$ cat src/rtl/buffer_reader.sv
// Burst read controller: drains a fixed number of words from a FIFO
// through a registered valid/ready output stage, then pulses done.
module buffer_reader #(
  parameter  int unsigned WIDTH = 32,
  parameter  int unsigned DEPTH = 64,
  localparam int unsigned LEN_W = $clog2(DEPTH) + 1
) (
  input  logic             clk,
  input  logic             reset,
  input  logic             start,
  input  logic [LEN_W-1:0] len,
  output logic             busy,
  output logic             done,
  input  logic             buf_empty,
  input  logic [WIDTH-1:0] buf_data,
  output logic             buf_pop,
  output logic             out_valid,
  output logic [WIDTH-1:0] out_data,
  output logic             out_last,
  input  logic             out_ready,
  output logic [LEN_W-1:0] beat_cnt
);

  typedef enum logic [1:0] {
    IDLE = 2'd0,
    RUN  = 2'd1,
    DONE = 2'd2
  } state_t;

  state_t           state;
  state_t           state_next;
  logic [LEN_W-1:0] len_q;
  logic [LEN_W-1:0] pop_cnt;
  logic             handshake;

  assign handshake = out_valid && out_ready;

  // Next-state decode and the combinational FIFO read strobe
  always_comb begin
    state_next = state;
    buf_pop    = 1'b0;
    case (state)
      IDLE: begin
        if (start) state_next = (len != '0) ? RUN : DONE;
      end
      RUN: begin
        buf_pop = !buf_empty && (pop_cnt < len_q) && (!out_valid || out_ready);
        if (handshake && out_last) state_next = DONE;
      end
      DONE:    state_next = IDLE;
      default: state_next = IDLE;
    endcase
  end

  // State register; busy/done are registered decodes of the next state
  always_ff @(posedge clk) begin
    if (reset) begin
      state <= IDLE;
      busy  <= 1'b0;
      done  <= 1'b0;
    end else begin
      state <= state_next;
      busy  <= (state_next != IDLE);
      done  <= (state_next == DONE);
    end
  end

  // Burst counters and the single-entry output register
  always_ff @(posedge clk) begin
    if (reset) begin
      len_q     <= '0;
      pop_cnt   <= '0;
      beat_cnt  <= '0;
      out_valid <= 1'b0;
      out_data  <= '0;
      out_last  <= 1'b0;
    end else begin
      if (state == IDLE && start) begin
        len_q    <= len;
        pop_cnt  <= '0;
        beat_cnt <= '0;
      end
      if (buf_pop) begin
        out_data  <= buf_data;
        out_valid <= 1'b1;
        out_last  <= (pop_cnt == LEN_W'(len_q - LEN_W'(1)));
        pop_cnt   <= LEN_W'(pop_cnt + LEN_W'(1));
      end else if (handshake) begin
        out_valid <= 1'b0;
        out_last  <= 1'b0;
      end
      if (handshake) beat_cnt <= LEN_W'(beat_cnt + LEN_W'(1));
    end
  end

endmodule

$ cat config.mk
export PLATFORM = asap7
export DESIGN_NAME = buffer_reader
export DESIGN_NICKNAME = d
export VERILOG_FILES = /design/src/rtl/buffer_reader.sv
export SDC_FILE = /design/constraint.sdc
export NUM_CORES = 1
export LEC_CHECK = 0
export BUFFER_PORTS_ARGS = -buffer_cell BUFx4_ASAP7_75t_R
export CORE_MARGIN = 1
export CORE_UTILIZATION = 55
export CORNER = BC
export CTS_CLUSTER_DIAMETER = 20
export CTS_CLUSTER_SIZE = 24
export DETAILED_ROUTE_END_ITERATION = 16
export GPL_TIMING_DRIVEN = 0
export PLACE_DENSITY_LB_ADDON = 0.3
export SYNTH_ARGS = -nofsm -noshare
export SYNTH_HDL_FRONTEND = slang
export SYNTH_SLANG_ARGS = --single-unit
$ cat constraint.sdc
# times in ps, capacitances in fF
create_clock -name clk -period 310 [get_ports clk]
set_input_delay 15.5 -clock clk [delete_from_list [all_inputs] [get_ports clk]]
set_output_delay 15.5 -clock clk [all_outputs]
set_load 10 [all_outputs]
After elaboration in Yosys (flattened, before gate mapping). Cells that the tools add are included.

Add/subtract/negate cells: 3. Magnitude comparators: 1. Equal/unequal tests: 3. Muxes and demuxes: 11. Reductions and logical operators: 14.

Operators with widths (count): 2-to-1 mux 7 bit (3); adder 7 x 1 -> 7 bit (second input constant) (2); nonzero test 2 bit (4); equality test 7 bit (1); less-than comparator 7 bit (1); nonzero test 7 bit (1); subtractor 7 x 1 -> 7 bit (second input constant) (1); 2-to-1 mux 2 bit (3); logical AND 1 bit (5); 2-to-1 mux 1 bit (4); case mux 2 bit (2 select lines) (1); equality test 2 x 1 -> 1 bit (second input constant) (1); equality test 2 bit (second input constant) (1); zero test 1 bit (2); zero test 2 bit (1); logical OR 1 bit (1).

Register bits: 59. Input bits: 44.

Depth between registers and ports, before layout. Gate-level depths: netlist of run 1.

Depth in word-level cells: 5. Depth in mapped cells: 10.

Worst setup path before layout of run 1. Ideal clock, no wire load.

Path type: reg2reg. Start point: register, netlist name done. End point: register out_data[21]. Library setup time: 15.3 ps. Data arrival time: 213.7 ps. Slack: 80.9 ps. Cell stages (with the launch flop): 9. Buffers on the path: 2. Period minus slack after synthesis: 229.1 ps. Cells stage by stage: DFFHQNx1 -> INVx1 -> OR4x1 -> AO221x1 -> BUFx3 -> OR2x6 -> INVx5 -> BUFx12f -> OA211x2.

RTL lines: to (signal assigned) (RTL line 84) `out_data <= buf_data;`; to (decl) (RTL line 18) `output logic [WIDTH-1:0] out_data,`.

Worst setup path in the final report of run 1.
Start point: register pop_cnt[0]. End point: output buf_pop.

Cells in the longest elaborated chain, start to end: 4.

RTL lines: from (decl) (RTL line 33) `logic [LEN_W-1:0] pop_cnt;`; from (signal assigned) (RTL line 87) `pop_cnt <= LEN_W'(pop_cnt + LEN_W'(1));`; less-than comparator 7 bit (RTL line 47) `buf_pop = !buf_empty && (pop_cnt < len_q) && (!out_valid || out_ready);`; logical AND 1 bit (2 in series) (RTL line 47); 2-to-1 mux 1 bit (RTL line 42) `case (state)`; to (decl) (RTL line 16) `output logic buf_pop,`.

No other way between the ends.

==> flow_summary.ini, run 1 <==
[detailed_routing]
antenna_left = 0
firstDrtPassIters = 4
wirelength_um = 860
drt_iter0_drc = 111
drc_errors = 0
vias = 3298
vias_per_cell = 6.50
post_drt_wl_per_cell_um = 1.70

[clocking]
htree_levels = 3
clock_tree.root_cell = BUFx2
postCtsSetupRepairBufs = 0
numCtsBuffers = 9
clock_tree.buffer_depth = 2
cts_tree = done
cts.sinks = 58
clock_latency_ps = 45
clkTransAtPathRegs_ps = 23

[synthesis]
yosysTopAreaCell = DFFHQNx1
synth-seq-cells = 58
synth_top_area_frac = 0.401
yosys_warnings = 1
syn_nets = 375
ys_seq_area_frac = 0.401
async_flop_share = 0
ys_types = 32
synthTopCellsByArea = DFFHQNx1 40%, OA211x2 14%, OR3x1 8.9%, INVx1 5.7%, NAND2x1 3.3%
synth_area_um2 = 42.2
ys.flop_type = DFFHQNx1
syn_area_per_cell_um2 = 0.128
netlist_instances = 331

[sta]
maxSlewViolCount = 0
setup_viol = 0
min_period_ps = 289
fin_skew_ps = 3.64
finalHoldViolations = 0
grt_setup_unrepaired = no
tightest_slew_ps = 41.4
relSlewSlack = 0.870
min_period_over_period = 0.933
max_freq_mhz = 3460
tns_ps = 0

[placed_design]
gp_congestion = 0.527
hpwlAfterDp_um = 648
numPortBuffers = 87

[die]
dieArea_um2 = 116
die_h_um = 10.8
die_w_um = 10.8
placementRows = 32
core_um2 = 75.1
initial_core_util = 0.562
top_level_ports = 88

[hold_path]
min_path_type = input pin to flop

[pwr]
p_sw_frac = 0.309
p_int_w = 0.000502
worst_ir_drop_vdd_uv = 3750
switching_power_w = 0.000225
leakage_nw = 37.6
p_seq_frac = 0.428
fin_total_pwr_w = 0.000727
p_clk_frac = 0.297
power_density_nw_per_um2 = 13200
p_comb_frac = 0.275

[global_routing]
overflow = 0
grt_max_degree = 11
grt_pass1_vias = 3168
grt_pass1_wl_mm = 1.41
grt_use_total = 0.0952

[worst_setup_path]
crit_fanout = 10
end_kind = output pin
critical_path_class = flop to output pin
worst_setup_path_start_kind = flop
cp.arrival_ps = 274
cp.required_ps = 295

[layout]
drive_gt1_frac = 0.501
diodes = 0
fin_nets = 482
n_fill_cell = 373
utilization = 0.735
layout_commonest_cell = BUFx4
syn_to_final_growth_pct = 30.8
mostFrequentLayoutCells = 87 x BUFx4, 58 x DFFHQNx1, 55 x INVx1

[run_status]
status = finished clean

[run]
drv_cap = 0
-- path summary, 6_finish.rpt --
path                                                from                       end  slack (ps)  cells after the start
worst max-delay path             pop_cnt[0]$_SDFFE_PP0P_                   buf_pop          21                      9
worst min-delay path                              len[4]     len_q[4]$_SDFFE_PP0P_           6                      3
worst max register to register   pop_cnt[0]$_SDFFE_PP0P_  out_data[7]$_SDFFE_PP0P_          79                      9
worst min register to register  beat_cnt[5]$_SDFFE_PP0P_  beat_cnt[6]$_SDFFE_PP0P_          48                      2
-- flip-flops by register name, indices dropped and copies added (netlist names) --
name	count
out_data	32
beat_cnt	7
len_q	7
pop_cnt	7
busy	1
done	1
out_last	1
out_valid	1
state	1
-- stage by stage --
stage	setup WS (ps)	hold slack, ps	instance area (um^2)	cells
2_1_floorplan	80.9	26.2	42.2	331
5_1_grt	11.9	3.05	55.2	507
3_3_place_gp	74.2	43.8	53.0	482
4_1_cts	22.8	5.63	55.2	507
6_report	20.7	5.86	55.2	507
3_5_place_dp	75.0	44.0	53.0	482
-- cells in the mapped netlist, drive strengths merged, types with 5 or more instances --
cell type	n
AO21	11
DFFHQN	58
INV	56
OR4	8
NOR2	5
OR3	43
AND2	7
OA211	50
XNOR2	8
NAND2	16
OA21	12
AND3	6
BUF	25
-- power groups by stage --
stage | registers [W] | clock network [W] | logic, W
finish | 0.000311 | 0.000216 | 0.000200
global route | 0.000312 | 0.000226 | 0.000207
CTS | 0.000311 | 0.000216 | 0.000201
detailed placement | 0.000322 | 0 | 0.000197
global placement | 0.000322 | 0 | 0.000197
floorplan | 0.000322 | 0 | 0.000145
-- metal layers --
metal	vias up	routed length, um	GRT usage
M7	-	0	0
M6	0	0	0
M5	0	56	0.0403
M4	64	95	0.0395
M3	204	389	0.178
M2	1682	319	0.211
M1	1348	-	-
-- cell type report --
cell class	instances	area (um^2)	area share
clock inverter	3	0.219	0.00396
clock buffer	13	1.40	0.0253
inverter	56	2.51	0.0454
multi-input combinational	192	20.4	0.370
buffer	25	2.38	0.0430
sequential	58	16.9	0.306
timing repair buffer	96	9.54	0.173
tap	64	1.87	0.0338
-- cells by family (layout without fill, tap and decap cells) --
kind of cell | count (synthesis) | count (layout) | synth area share
AND/OR/NAND/NOR | 95 | 95 | 0.210
AO/OA/AOI/OAI | 86 | 86 | 0.233
XOR/XNOR | 9 | 9 | 0.0345
flip-flops | 58 | 58 | 0.401
adder cells (fa/ha/maj) | 2 | 2 | 0.00622
buffers and inverters | 81 | 193 | 0.116
-- what timing repair did --
action,CTS,global route
gates resized for setup,0,0
hold buffers,9,0
hold endpoints to repair,9,0
-- worst max-delay path: stages (launching register included) --
cell      delay, ps
DFFHQNx1         50
INVx1            22
OR2x2            23
MAJx2            20
OA211x2          23
BUFx6f           16
OR2x6            21
INVx5             9
BUFx12f          15
BUFx4            25
Power figures use the tool's default switching activity.
==> run 2: changes to the inputs <==
BUFFER_PORTS_ARGS = -buffer_cell BUFx2_ASAP7_75t_R   (was -buffer_cell BUFx4_ASAP7_75t_R)
==> flow_summary.ini, run 2 (synthesis gave the netlist of run 1 again) <==
[layout]
multiInputGateArea_um2 = 20.4
drive_gt1_frac = 0.508
syn_to_final_growth_pct = 27.1
diodes = 0
post-route-cell-area_um2 = 53.7
largest_register_ff_count = 32
n_fill_cell = 408
regArea_um2 = 16.9
mostFrequentLayoutCells = 127 x BUFx2, 58 x DFFHQNx1, 55 x INVx1
top_register = out_data
fin_nets = 488
layout_commonest_cell = BUFx2

[clocking]
clock_tree.buffer_depth = 2
numCtsBuffers = 9
cts_tree = done
clock_latency_ps = 45
htree_levels = 3
clock_tree.root_cell = BUFx2
clkTransAtPathRegs_ps = 22
cts.sinks = 58

[run_status]
status = finished clean

[detailed_routing]
drt-m2-wl_um = 314
firstDrtPassIters = 4
vias_per_cell = 6.62
post_drt_wl_per_cell_um = 1.71
route.m3.wl_um = 413
drt_iter0_drc = 79
drc_errors = 0
vias = 3394
dr_wl_m4_um = 96
antenna_left = 0
wirelength_um = 879

[global_routing]
grt_use_total = 0.0928
grt_pass1_vias = 3162
gr-usage-m3 = 0.183
use_m4 = 0.0402
grt_pass1_wl_mm = 1.35
overflow = 0
top_usage_layer = M2
grt_max_degree = 11
m2_usage = 0.196

[worst_setup_path]
worst_setup_path_start_kind = flop
reg2reg_depth = 8
r2r_end = out_data[26]$_SDFFE_PP0P_
end_kind = output pin
cp.arrival_ps = 274
critical_path_class = flop to output pin
cp.required_ps = 295
crit_fanout = 10
r2r_start = len_q[4]$_SDFFE_PP0P_
rrSetupSlack_ps = 81

[pwr]
p_clk_frac = 0.357
switching_power_w = 0.000225
p_seq_frac = 0.402
p_comb_frac = 0.241
worst_ir_drop_vdd_uv = 4910
p_sw_frac = 0.291
leakage_nw = 35.5
p_int_w = 0.000549
power_density_nw_per_um2 = 14400

[sta]
min_period_over_period = 0.935
grt_setup_unrepaired = no
maxSlewViolCount = 0
relSlewSlack = 0.869
max_freq_mhz = 3450
tightest_slew_ps = 42.1
fin_skew_ps = 3.92
min_period_ps = 290
whs_ps = 2.45
setup_viol = 0
finalHoldViolations = 0
tns_ps = 0

[die]
placementRows = 32
die_w_um = 10.8
initial_core_util = 0.562
die_h_um = 10.8
core_um2 = 75.1
top_level_ports = 88
dieArea_um2 = 116

[hold_path]
hold_end = len_q[4]$_SDFFE_PP0P_
min_path_cells = 3
worstHoldStart = len[4]
min_path_type = input pin to flop

[placed_design]
hpwlAfterDp_um = 646
numPortBuffers = 87
placed_cell_area_um2 = 50.4
gp_congestion = 0.511

[run]
drv_cap = 0
run 2: cell count changes in the layout (fill, tap and decap cells not counted), sizes merged:
cell  before  now
BUF      134  142
INV       59   57
run 2: area by class of cell:
type                    count  share of cell area
multi-input cells         192               0.381
flip-flops and latches     58               0.315
repair buffers            102               0.139
inverters                  56              0.0467
plain buffers              25              0.0443
clock buffers              15              0.0386
well taps                  64              0.0348
clock inverters             1             0.00136
run 2: how the worst max path moves through the flow:
stage               slack [ps]                         to                     from  cells after the start
floorplan                   81  out_data[21]$_SDFFE_PP0P_          done$_SDFF_PP0_                      8
global placement            73                    buf_pop    len_q[3]$_SDFFE_PP0P_                      8
detailed placement          72                    buf_pop  pop_cnt[4]$_SDFFE_PP0P_                      8
CTS                         21                    buf_pop    len_q[4]$_SDFFE_PP0P_                      8
global route                12                    buf_pop    len_q[3]$_SDFFE_PP0P_                      8
finish                      20                    buf_pop    len_q[4]$_SDFFE_PP0P_                      8
run 2: routing by layer:
layer / vias to the layer above / share of wire
M1: 1360 / -
M2: 1757 / 0.36
M3: 214 / 0.47
M4: 63 / 0.11
M5: 0 / 0.061
M6: 0 / 0
M7: - / 0
run 2: worst max-delay path, stage by stage, from the launching register on:
cell and delay (ps):
DFFHQNx1 53, XNOR2x2 31, OA211x2 25, OA211x2 29, BUFx6f 16, OR2x6 21
INVx5 9, BUFx12f 15, BUFx2 26
run 2: power by group through the flow:
stage | logic (W) | clock network, W | registers [W]
floorplan | 0.000145 | 0 | 0.000322
global placement | 0.000181 | 0 | 0.000322
global route | 0.000193 | 0.000285 | 0.000312
finish | 0.000187 | 0.000276 | 0.000311
detailed placement | 0.000182 | 0 | 0.000322
CTS | 0.000185 | 0.000277 | 0.000311
run 2: through the flow:
stage | worst slack, ps | power (W) | cells | utilization
floorplan | 80.9 | 0.000467 | 331 | -
global placement | 73.0 | 0.000503 | 482 | 0.671
detailed placement | 72.3 | 0.000505 | 482 | 0.671
CTS | 21.5 | 0.000773 | 507 | 0.709
global route | 12.1 | 0.000791 | 513 | 0.714
finish | 20.2 | 0.000774 | 513 | 0.714
run 2: repair_timing:
action / CTS / global route
hold endpoints to repair: 9 / 6
hold buffers: 9 / 6
setup buffers: 0 / 0
gates resized for setup: 0 / 0
==> run 3: changes to the inputs <==
CAP_MARGIN = 0   (was unset)
CORE_MARGIN = unset   (was 1)
CORE_UTILIZATION = 48   (was 55)
clock period = 250 ps   (was 310 ps; I/O delays follow)
==> flow_summary.ini, run 3 (synthesis gave the netlist of run 1 again) <==
[run_status]
status = finished clean

[detailed_routing]
vias = 3430
drt_iter0_drc = 97
drc_errors = 0
vias_per_cell = 6.46
firstDrtPassIters = 4
post_drt_wl_per_cell_um = 1.65
wirelength_um = 876
antenna_left = 0

[global_routing]
grt_use_total = 0.0845
overflow = 0
grt_pass1_wl_mm = 1.40
grt_max_degree = 12
grt_pass1_vias = 3304

[layout]
mostFrequentLayoutCells = 133 x BUFx2, 55 x DFFHQNx1, 54 x INVx1
drive_gt1_frac = 0.531
largest_register_ff_count = 32
fin_nets = 502
multiInputGateArea_um2 = 20.4
utilization = 0.633
regArea_um2 = 17.0
syn_to_final_growth_pct = 28.6
layout_commonest_cell = BUFx2
n_fill_cell = 475
finalNonFillerCells = 531
diodes = 0
top_register = out_data

[die]
placementRows = 34
core_um2 = 85.8
dieArea_um2 = 129
initial_core_util = 0.492
die_h_um = 11.4
top_level_ports = 88
die_w_um = 11.4

[clocking]
clock_latency_ps = 46
clkTransAtPathRegs_ps = 25
clock_tree.buffer_depth = 2
cts_tree = done
htree_levels = 3
numCtsBuffers = 9
cts.sinks = 58
clock_tree.root_cell = BUFx2

[sta]
maxSlewViolCount = 0
tns_ps = 0
layout_setup_ws_ps = 6.78
fin_skew_ps = 4.42
max_freq_mhz = 4110
min_period_over_period = 0.973
finalHoldViolations = 0
tightest_slew_ps = 41.0
setup_viol = 0
grt_setup_unrepaired = no
relSlewSlack = 0.872
min_period_ps = 243

[worst_setup_path]
worst_setup_path_start_kind = flop
cp_cell_sequence = XNOR2x2 > OA211x2 > OA211x2 > OR2x6 > INVx6 > BUFx12f
crit_fanout = 11
critPathSlowestCell = DFFHQNx1
max_stage_delay_ps = 50
cp.required_ps = 238
critical_path_class = flop to output pin
cp.arrival_ps = 231
end_kind = output pin
cp_common_cell = OA211x2

[placed_design]
post-place-ws_ps = 16.1
gp_congestion = 0.526
numPortBuffers = 87
hpwlAfterDp_um = 644
dpl.cell_count = 486

[run]
drv_cap = 0

[pwr]
fin_total_pwr_w = 0.000866
leakage_nw = 36.1
worst_ir_drop_vdd_uv = 3890
power_density_nw_per_um2 = 16000

[hold_path]
min_path_type = input pin to flop
## run 3: changes by cell type in the layout (fill, tap and decap cells not counted), sizes merged
cell,delta
INV,+2
BUF,+12
## run 3: layout make-up
class	count	share of cell area
Buffer	23	0.0373
Sequential cell	58	0.312
Timing Repair Buffer	118	0.164
Clock buffer	13	0.0220
Inverter	56	0.0467
Clock inverter	3	0.00456
Tap cell	68	0.0365
Multi-Input combinational cell	192	0.376
## run 3: final timing paths
path | from | to | slack, ps | depth (start not counted)
worst max-delay path | pop_cnt[4]$_SDFFE_PP0P_ | buf_pop | 7 | 6
worst min-delay path | buf_data[10] | out_data[10]$_SDFFE_PP0P_ | 2 | 3
worst max register to register | pop_cnt[4]$_SDFFE_PP0P_ | out_data[11]$_SDFFE_PP0P_ | 19 | 8
worst min register to register | beat_cnt[5]$_SDFFE_PP0P_ | beat_cnt[6]$_SDFFE_PP0P_ | 48 | 2
## run 3: report_power, final
group | switching, W | leakage (nW) | total [W] | internal [W]
registers | 0.00000816 | 9.60 | 0.000385 | 0.000377
clock network | 0.000137 | 1.02 | 0.000243 | 0.000106
logic | 0.000136 | 25.5 | 0.000239 | 0.000103
total | 0.000280 | 36.1 | 0.000866 | 0.000586
## run 3: through the flow
step | instance area, um^2 | hold slack [ps]
2_1_floorplan | 42.2 | 23.2
3_3_place_gp | 50.5 | 35.8
3_5_place_dp | 50.5 | 36.1
4_1_cts | 54.0 | 0.160
5_1_grt | 54.3 | 0.0394
6_report | 54.3 | 1.54
## run 3: repair_timing
action                     4_1_cts  5_1_grt
hold endpoints to repair        14        4
setup endpoints to repair        1        0
hold buffers                    18        4
gates resized for setup         10        0
setup buffers                    9        0
## run 3: critical path, delay by kind of cell, from the launching register on
kind / cells / cell delay, ps
compound gates: 2 / 54
simple gates: 1 / 21
xor+xnor: 1 / 30
buf+inv: 2 / 25
flops: 1 / 50
## run 3: per-layer routing
| layer | part of all wire | wire, um | vias to the layer above | global-route usage |
|---|---|---|---|---|
| M7 | 0 | 0 | - | 0 |
| M6 | 0 | 0 | 0 | 0 |
| M5 | 0.055 | 48 | 0 | 0.0315 |
| M4 | 0.099 | 87 | 63 | 0.0364 |
| M3 | 0.45 | 395 | 196 | 0.158 |
| M2 | 0.39 | 345 | 1782 | 0.190 |
| M1 | - | - | 1389 | - |
